[src/rtl/dma_axi_adapter.sv]
// Command-to-AXI3 adapter: turns one 128-byte DMA command into a single 16x64-bit
// INCR burst, streaming write data from to_* or returning read data on from_*.
module dma_axi_adapter #(
  parameter logic [5:0] AXI_ID    = 6'h0,
  parameter logic [3:0] AXI_CACHE = 4'h3,
  parameter logic [2:0] AXI_PROT  = 3'h0
) (
  input  logic        hclk,
  input  logic        rst_n,
  input  logic [24:0] adp_addr,
  input  logic        adp_type,
  input  logic        adp_val,
  output logic        adp_busy,
  input  logic [63:0] to_data,
  input  logic        to_val,
  output logic        to_ack,
  output logic [63:0] from_data,
  output logic        from_val,
  input  logic        from_ack,
  output logic [31:0] axi_awaddr,
  output logic        axi_awvalid,
  input  logic        axi_awready,
  output logic [3:0]  axi_awlen,
  output logic [2:0]  axi_awsize,
  output logic [1:0]  axi_awburst,
  output logic [5:0]  axi_awid,
  output logic [3:0]  axi_awcache,
  output logic [2:0]  axi_awprot,
  output logic [63:0] axi_wdata,
  output logic [7:0]  axi_wstrb,
  output logic        axi_wlast,
  output logic        axi_wvalid,
  input  logic        axi_wready,
  output logic [5:0]  axi_wid,
  input  logic        axi_bvalid,
  input  logic [1:0]  axi_bresp,
  output logic        axi_bready,
  output logic [31:0] axi_araddr,
  output logic        axi_arvalid,
  input  logic        axi_arready,
  output logic [3:0]  axi_arlen,
  output logic [2:0]  axi_arsize,
  output logic [1:0]  axi_arburst,
  output logic [5:0]  axi_arid,
  output logic [3:0]  axi_arcache,
  output logic [2:0]  axi_arprot,
  input  logic [63:0] axi_rdata,
  input  logic        axi_rvalid,
  input  logic [1:0]  axi_rresp,
  input  logic        axi_rlast,
  output logic        axi_rready,
  output logic        err
);

  typedef enum logic [2:0] {IDLE, WADDR, WDATA, WRESP, RADDR, RDATA} state_e;

  state_e      state_q, state_d;
  logic [24:0] addr_q, addr_d;
  logic [3:0]  cnt_q, cnt_d;
  logic        err_q, err_d;
  logic        val_q;
  logic        rise;
  logic        last_beat;

  // adp_val is a resynchronised level; only its rising edge is a command
  assign rise      = adp_val & ~val_q;
  assign last_beat = (cnt_q == 4'hF);

  assign axi_awaddr  = {addr_q, 7'b0};
  assign axi_araddr  = {addr_q, 7'b0};
  assign axi_awlen   = 4'hF;
  assign axi_arlen   = 4'hF;
  assign axi_awsize  = 3'h3;
  assign axi_arsize  = 3'h3;
  assign axi_awburst = 2'b01;
  assign axi_arburst = 2'b01;
  assign axi_awid    = AXI_ID;
  assign axi_arid    = AXI_ID;
  assign axi_wid     = AXI_ID;
  assign axi_awcache = AXI_CACHE;
  assign axi_arcache = AXI_CACHE;
  assign axi_awprot  = AXI_PROT;
  assign axi_arprot  = AXI_PROT;
  assign axi_wdata   = to_data;
  assign axi_wstrb   = 8'hFF;
  assign from_data   = axi_rdata;
  assign adp_busy    = (state_q != IDLE);
  assign err         = err_q;

  always_ff @(posedge hclk) begin
    if (!rst_n) begin
      state_q <= IDLE;
      addr_q  <= '0;
      cnt_q   <= '0;
      err_q   <= 1'b0;
      val_q   <= 1'b0;
    end else begin
      state_q <= state_d;
      addr_q  <= addr_d;
      cnt_q   <= cnt_d;
      err_q   <= err_d;
      val_q   <= adp_val;
    end
  end

  always_comb begin
    state_d     = state_q;
    addr_d      = addr_q;
    cnt_d       = cnt_q;
    err_d       = err_q;
    axi_awvalid = 1'b0;
    axi_wvalid  = 1'b0;
    axi_wlast   = 1'b0;
    axi_bready  = 1'b0;
    axi_arvalid = 1'b0;
    axi_rready  = 1'b0;
    to_ack      = 1'b0;
    from_val    = 1'b0;

    if (rise && state_q != IDLE) err_d = 1'b1;

    case (state_q)
      IDLE: begin
        if (rise) begin
          addr_d  = adp_addr;
          cnt_d   = '0;
          state_d = adp_type ? WADDR : RADDR;
        end
      end
      WADDR: begin
        axi_awvalid = 1'b1;
        if (axi_awready) state_d = WDATA;
      end
      WDATA: begin
        axi_wvalid = to_val;
        axi_wlast  = last_beat;
        to_ack     = to_val & axi_wready;
        if (to_val && axi_wready) begin
          cnt_d = cnt_q + 4'd1;
          if (last_beat) state_d = WRESP;
        end
      end
      WRESP: begin
        axi_bready = 1'b1;
        if (axi_bvalid) begin
          state_d = IDLE;
          if (axi_bresp != 2'b00) err_d = 1'b1;
        end
      end
      RADDR: begin
        axi_arvalid = 1'b1;
        if (axi_arready) state_d = RDATA;
      end
      RDATA: begin
        // rready comes straight from the consumer; rvalid never depends on it
        from_val   = axi_rvalid;
        axi_rready = from_ack;
        if (axi_rvalid && from_ack) begin
          cnt_d = cnt_q + 4'd1;
          if ((axi_rresp != 2'b00) || (axi_rlast != last_beat)) err_d = 1'b1;
          if (last_beat) state_d = IDLE;
        end
      end
      default: state_d = IDLE;
    endcase
  end

endmodule

[config.mk]
export PLATFORM = ihp-sg13g2
export DESIGN_NAME = dma_axi_adapter
export DESIGN_NICKNAME = d
export VERILOG_FILES = /design/src/rtl/dma_axi_adapter.sv
export SDC_FILE = /design/constraint.sdc
export NUM_CORES = 1
export LEC_CHECK = 0
export BUFFER_PORTS_ARGS = -buffer_cell sg13g2_buf_2
export CAP_MARGIN = 20
export CORE_ASPECT_RATIO = 1.75
export CORE_UTILIZATION = 34
export DETAILED_ROUTE_END_ITERATION = 7
export GPL_ROUTABILITY_DRIVEN = 0
export PLACE_DENSITY = 0.89
export SYNTH_ARGS = -nofsm -noshare
export SYNTH_HDL_FRONTEND = slang
export SYNTH_SLANG_ARGS = --single-unit
export TNS_END_PERCENT = 50
[constraint.sdc]
create_clock -name hclk -period 1.2 [get_ports hclk]
set_input_delay 0.3 -clock hclk [delete_from_list [all_inputs] [get_ports hclk]]
set_output_delay 0.3 -clock hclk [all_outputs]
set_load 0.005 [all_outputs]
== After elaboration in Yosys (flattened, before gate mapping) ==
Index checks and enable logic that the tools add are counted.

* Bits in registers: 34
* Input port bits: 169
* Output and inout bits: 260
* Word-level logic and storage cells: 64

* Add/sub/neg operators: 1
* Equal/unequal tests: 15
* Muxes and demuxes: 28
* Bitwise operators: 3
* Reductions and logical operators: 12

{| class="wikitable"
|+ Operators with widths
! kind !! number
|-
| 3-bit 2-to-1 mux || 9
|-
| 3-bit one-hot mux with 6 select lines || 1
|-
| 2-bit inequality test (second input constant) || 8
|-
| 1-bit 2-to-1 mux || 13
|-
| 4-bit 2-to-1 mux || 3
|-
| 4-bit one-hot mux with 3 select lines || 1
|-
| 8-bit AND reduction || 1
|-
| 3-bit by 2-bit equality test with 1-bit output (second input constant) || 2
|-
| 3-bit equality test (second input constant) || 2
|-
| 3-bit nonzero test || 2
|-
| 4-bit by 1-bit adder with 4-bit output (second input constant) || 1
|-
| 4-bit equality test (second input constant) || 1
|-
| 4-bit AND reduction || 1
|-
| 2-bit nonzero test || 2
|-
| 3-bit by 1-bit equality test with 1-bit output (second input constant) || 1
|-
| 1-bit logical AND || 3
|-
| 3-bit zero test || 1
|-
| 1-bit AND || 2
|-
| 1-bit one-hot mux with 2 select lines || 1
|-
| 2-bit AND reduction || 1
|-
| 1-bit logical OR || 1
|-
| 1-bit inequality test || 1
|-
| 1-bit NOT || 1
|}

== Logic depth before layout (Yosys ltp) ==
Gate-level depths: netlist (run 1).

* Word-level depth: 7
* Gate-level depth with buffers: 7
* Depth with buffers taken out: 5

== Least setup slack after synthesis (run 1) ==
Ideal clock, no wire load.

* Kind: input port to flip-flop
* Start point: input port adp_val
* End point: register state_q[1]
* Setup time: 0.121 ns
* Arrival: 1.002 ns
* Data required time: 1.079 ns
* Setup slack: 0.076 ns
* Stages: 5
* Path buffers: 0
* Cells stage by stage: nor2b_2 -> o21ai_1 -> a221oi_1 -> a21oi_1 -> or3_1

* Word-level cells in the longest chain between the ends: 3

{| class="wikitable"
|+ RTL lines
! item !! line !! text
|-
| start: declaration || 12 || <nowiki>input logic adp_val,</nowiki>
|-
| 1-bit AND || 66 || <nowiki>assign rise = adp_val & ~val_q;</nowiki>
|-
| 2-bit inequality test (no source line) || n/a ||
|-
| 8-bit AND reduction (no source line) || n/a ||
|-
| end signal: assignment || 98 || <nowiki>state_q <= state_d;</nowiki>
|-
| end: declaration || 57 || <nowiki>state_e state_q, state_d;</nowiki>
|}

Every way passes these cells.
A chain may end at the register's enable or synchronous reset.

== Final worst setup path (run 1) ==
* Start point: register state_q[0]
* End point: register state_q[2]

* Word-level cells in the longest chain between the ends: 3
* Elaborated cells on any way between the ends: 16
* Classes of those cells: eq/ne (13); mux (1); reduce/logical (2)

{| class="wikitable"
|+ RTL lines
! item !! line !! text
|-
| 3-bit equality test (tied with other cells) || 122 || <nowiki>case (state_q)</nowiki>
|-
| 2-bit inequality test (no source line) || n/a ||
|-
| 8-bit AND reduction (no source line) || n/a ||
|}

Parallel ways exist; a longest one is shown, timed or not.

==> results of run 1 <==
## worst paths after layout
kind                      to  slack (ns)  cells past startpoint
setup / recovery  state_q[2]       -0.04                      6
hold / removal         val_q        0.29                      2
setup reg to reg  state_q[2]       -0.04                      6
hold reg to reg     cnt_q[0]        0.36                      2
## critical path, cell delays in order, from the launching register on
cell      delay (ns)
dfrbpq_2        0.20
nand2b_2        0.13
buf_2           0.10
o21ai_1         0.15
a22oi_1         0.22
and2_1          0.12
a221oi_1        0.17
## layer usage
layer	up-vias	track usage	share of wire
Metal1	981	-	-
Metal2	881	0.199	0.41
Metal3	172	0.163	0.47
Metal4	4	0.0651	0.12
Metal5	-	0	0.00010
## synth_stat cells, drive strengths merged
cell and instances:
a21o 4, a21oi 9, a221oi 4, a22oi 1, and2 32, and3 1, buf 234, dfrbpq 34
inv 8, mux2 25, nand2 6, nand2b 6, nand3 4, nand3b 3, nand4 3, nor2 10
nor2b 2, nor3 5, o21ai 4, or3 2, tiehi 1, tielo 1, xnor2 1
## power by group
| part | switching [mW] | internal [mW] | total [mW] |
|---|---|---|---|
| Sequential | 0.121 | 1.82 | 1.94 |
| Combinational | 0.660 | 0.761 | 1.42 |
| Clock | 0.338 | 0.565 | 0.903 |
| Total | 1.12 | 3.14 | 4.26 |
## cell families (layout without fill, tap and decap cells)
kind of cell | count (synthesis) | in the layout | share of synthesized area
AO/OA/AOI/OAI | 22 | 22 | 0.0488
buffers and inverters | 242 | 149 | 0.369
XOR/XNOR | 1 | 1 | 0.00298
other | 2 | 106 | 0.00298
AND/OR/NAND/NOR | 74 | 74 | 0.141
multiplexers | 25 | 25 | 0.0931
flip-flops | 34 | 34 | 0.342
## cell type report
class,instances,area share
Clock buffer,9,0.0401
Clock inverter,6,0.00617
Inverter,8,0.00858
Multi-Input combinational cell,122,0.267
Sequential cell,34,0.317
Tie cell,106,0.145
Timing Repair Buffer,126,0.215
## through the flow
stage	std cells	setup TNS [ns]	hold slack, ns	worst slack [ns]
finish	411	-0.0907	0.290	-0.0418
global route	411	-0.460	0.283	-0.117
CTS	405	0	0.277	0.00109
detailed placement	387	-0.0959	0.348	-0.0629
global placement	387	0	0.326	0.00153
floorplan	504	0	0.322	0.0764
## registers in the layout, indices dropped and copies added (netlist names)
signal and count:
addr_q 25, cnt_q 4, state_q 3, err 1, val_q 1
## cells in the final DEF (no fill, tap or decap), types with 2 or more instances in the layout
cell type	synthesis	routed
buf_2	2	107
tiehi	1	60
tielo	1	46
and2_1	32	32
dfrbpq_1	34	28
mux2_1	25	25
buf_1	229	16
inv_1	8	13
buf_8	0	10
nor2_1	10	8
a21oi_1	9	8
dfrbpq_2	0	6
nand2_1	5	5
nor3_1	4	4
o21ai_1	4	4
a221oi_1	4	4
a21o_1	4	4
nand3_1	4	4
nand2b_1	5	4
nand4_1	3	3
nand3b_1	3	3
nand2b_2	1	2
nor2_2	0	2
or3_1	2	2
buf_4	2	2
## timing repair
item	in CTS	in global routing
gates resized for setup	5	10
endpoints found under the setup margin	6	9
pin swaps	1	8
setup buffers	3	6
==> metrics.txt, run 1 <==
Synth Cell Area 4870 um2; Post-Route Skew 0.00283 ns; Post-Synthesis Cells 400; tap cell count 0; crit path max fanout 6; drt wl/cell 46.9 um; WP data required 1.22 ns; status complete, but fails checks; top post-synthesis cells by area dfrbpq_1 34%, buf_1 34%, mux2_1 9.3%; CTS buffer count 9; Netlist cell types 30; gr usage total 0.104; later-pin clock latency in the skew report approximately 0.17 ns; initial antenna violation count 0; max-fanout violation count 0; CP endpoint kind flop; total power 4.26 mW; RSZ-0062 raised after global routing true; die area 24300 um2; largest net degree at the start of global routing 9; Metal3 routed WL between 9000 and 10000 um; FF/Latch Area 1680 um2; core outline area 14000 um2; Max IR drop VDD around 0.014 V; Post-Route WL 19300 um; Rel. slew slack 0.903; clock transition at the registers of the reported paths around 0.03 ns; DRT Metal2 WL 8000 um; H-tree depth 3; HP Class primary input to flop; fin. max-slew vios 0; DIE WIDTH ~130 um; Final Util 0.378; failing checks negative setup slack; Reg-to-Reg Start state_q[0]; post-synth top area share 0.342; Worst Max-Slew Pin Slew ~0.24 ns; first-pass GRT wire length 23800 um; first drt pass iteration count 4; post-synthesis sequential area ratio 0.342; Pleak 564 nW; num ports 429; fill count 925; min cycle time layout 1.24 ns; starting density of the core 0.348; final instance area 5290 um2; row cnt 41; nets 576; vias in the first global route 2097; Area Overhead vs Synth 8.53%; via/cell ratio roughly 5; Seq cells post-synth 34; Max clock buf depth 2; I/O Buffers 100; CTS root buf buf_8; Warnings, synthesis 1; critical hold path startpoint adp_val; GRT Residual Overflow 0; Multi-input gate area 1410 um2; post-route ant nets 0; Tcrit/Tclk final 1.03; Max-cap violations 0; Antenna diodes 0; die extent in y 193 um; # setup viols final 3; Pwr per Cell Area 806 nW/um2; wire length on Metal4 around 2200 um; hold_buf cts 0; arrival time worst endpoint 1.26 ns; Max Freq ~810 MHz; drt initial violations 220; crit path launch state_q[0]; DRC viols 0; Final Worst Setup Slack -0.0418 ns; CTS tree built; Mapped Avg Cell Area 12.2 um2; hpwl dp 17200 um; CTS sink cnt 34; biggest area consumer among synthesized cells dfrbpq_1; share of layout cells above drive strength 1 0.326; Startpoint Class flop; DR vias 2038; worst setup path category flop to flop; dpl cell area ~4900 um2; Final Hold Vio Count 0
(Power assumes the default switching activity.)
==> run 2, diff against run 1 <==
--- a/config.mk
+++ b/config.mk
@@ -7,7 +7,7 @@
 export LEC_CHECK = 0
 export BUFFER_PORTS_ARGS = -buffer_cell sg13g2_buf_2
 export CAP_MARGIN = 20
-export CORE_ASPECT_RATIO = 1.75
+export CORE_ASPECT_RATIO = 0.7
 export CORE_UTILIZATION = 34
 export DETAILED_ROUTE_END_ITERATION = 7
 export GPL_ROUTABILITY_DRIVEN = 0
==> run 2 against run 1 <==
Highest routed layer is now Metal4. Non-clock buffer count increased by 3. Combinational power is essentially flat. First-iteration DRC count decreased by 45%. Via count fell by 3.5%. Flip-flop and latch count stayed put. Critical path depth grew 1. The flow still finishes with violations (negative setup slack). Largest cell class unchanged. Wire length shrank 36%. Setup slack improved by 0.038 ns. Die area decreased by 0.81%. Global-route usage decreased by 3.9 points.
==> metrics.txt, run 2 (same netlist as run 1, synthesis figures left out) <==
commonest non-fill, non-tap cell in the layout buf_2; Max clock buf depth 2; Pleak between 500 and 600 nW; Final Util 0.382; commonest non-fill, non-tap cells in the layout 106 x buf_2, 60 x tiehi, 46 x tielo; Final Hold Vio Count 0; HP Class primary input to flop; row cnt 26; crit path max fanout 5; CP max stage cell a221oi_1; Antenna diodes 0; DRC viols 0; starting density of the core 0.348; Setup Slack @ Placement -0.0792 ns; Post-Route Skew 0.00224 ns; fill count ~920; max FFs per register 25; R2R depth 7; Worst path max stage delay 0.20 ns; via/cell ratio 4.75; critical hold path startpoint adp_val; CTS root buf buf_8; tap cell count 0; RSZ-0062 raised after global routing true; hpwl dp 10300 um; Critical R2R Capture state_q[2]; hold path depth 2; nets around 580; status complete, but fails checks; failing checks negative setup slack; num ports 429; hold path endpoint val_q; first drt pass iteration count 4; fin. max-slew vios 0; Rel. slew slack 0.908; CTS sink cnt 34; gr usage total 0.0644; Final Hold Slack around 0.28 ns; Max IR drop VDD 0.00871 V; I/O Buffers 100; arrival time worst endpoint 1.21 ns; min cycle time layout 1.20 ns; Final Worst Setup Slack -0.00391 ns; Worst Max-Slew Pin Slew 0.230 ns; Startpoint Class primary input; GRT Residual Overflow 0; most frequent CP cell a221oi_1; DR vias 1966; worst path cell trace buf_8, nor2b_2, o21ai_1, a221oi_1, buf_2, nand3b_1, a221oi_1; Max-cap violations 0; share of layout cells above drive strength 1 0.331; hold_buf cts 0; max-fanout violation count 0; vias in the first global route 2102; Post-Route WL 12400 um; post-route ant nets 0; H-tree depth 3; later-pin clock latency in the skew report 0.17 ns; Top reg by flops addr_q; CP endpoint kind flop; CTS buffer count 9; largest net degree at the start of global routing 9; biggest regs addr_q x25, cnt_q x4, state_q x3; Max Freq approximately 830 MHz; drt initial violations between 100 and 150; die area 24100 um2; Area Overhead vs Synth 9.68%; first-pass GRT wire length 16400 um; die extent in y 135 um; initial antenna violation count 0; drt wl/cell 29.9 um; clock transition at the registers of the reported paths 0.03 ns; Reg-to-Reg Start state_q[2]; Tcrit/Tclk final 1.00; CTS tree built; DIE WIDTH ~180 um; r2r setup slk 0.01 ns; core outline area approximately 14000 um2; WP data required approximately 1.2 ns; # setup viols final 1; worst setup path category primary input to flop; Pwr per Cell Area approximately 800 nW/um2
==> run 2: layout make-up <==
class	count	area [um2]	share of cell area
inverter	8	43.5	0.00815
sequential	34	1680	0.314
clock inverter	6	32.7	0.00611
clock buffer	9	212	0.0397
timing repair buffer	129	1190	0.223
tie	106	769	0.144
multi-input combinational	122	1420	0.266
==> run 2: how the worst max path moves through the flow <==
stage               start         end  slack, ns
2_1_floorplan     adp_val  state_q[1]       0.08
3_3_place_gp      adp_val  state_q[2]      -0.01
3_5_place_dp      adp_val  state_q[2]      -0.08
4_1_cts        state_q[1]    from_val     0.0007
5_1_grt        state_q[2]  state_q[2]      -0.05
6_report          adp_val  state_q[2]     -0.004
==> run 2: worst max-delay path, delay by kind of cell <==
family | cells | cell delay (ns)
AO/OA/AOI/OAI | 3 | 0.49
AND/OR/NAND/NOR | 2 | 0.22
buffers and inverters | 2 | 0.20
==> run 2: power breakdown <==
part           switching, mW  internal (mW)
clock network          0.325          0.564
logic                  0.660          0.784
registers              0.116           1.82
total                   1.10           3.17
==> run 2: repair_timing <==
| action | 4_1_cts | 5_1_grt |
|---|---|---|
| endpoints found under the setup margin | 6 | 12 |
| setup buffers | 1 | 13 |
| pin swaps | 0 | 10 |
| gates resized for setup | 8 | 11 |
==> run 2: routing by layer <==
| layer | global-route usage | wire length (um) | up-vias |
|---|---|---|---|
| Metal5 | 0 | 0 | - |
| Metal4 | 0.00442 | 195 | 0 |
| Metal3 | 0.118 | 5700 | 48 |
| Metal2 | 0.137 | 6480 | 928 |
| Metal1 | - | - | 990 |
==> run 2: through the flow <==
step           total power [mW]  setup TNS, ns  cells  area (um2)
5_1_grt                    4.52         -0.239    414        5350
4_1_cts                    4.20              0    401        5210
3_3_place_gp               3.20        -0.0170    385        4920
3_5_place_dp               3.24         -0.166    385        4920
6_report                   4.27       -0.00391    414        5350
2_1_floorplan              2.95              0    504        5630
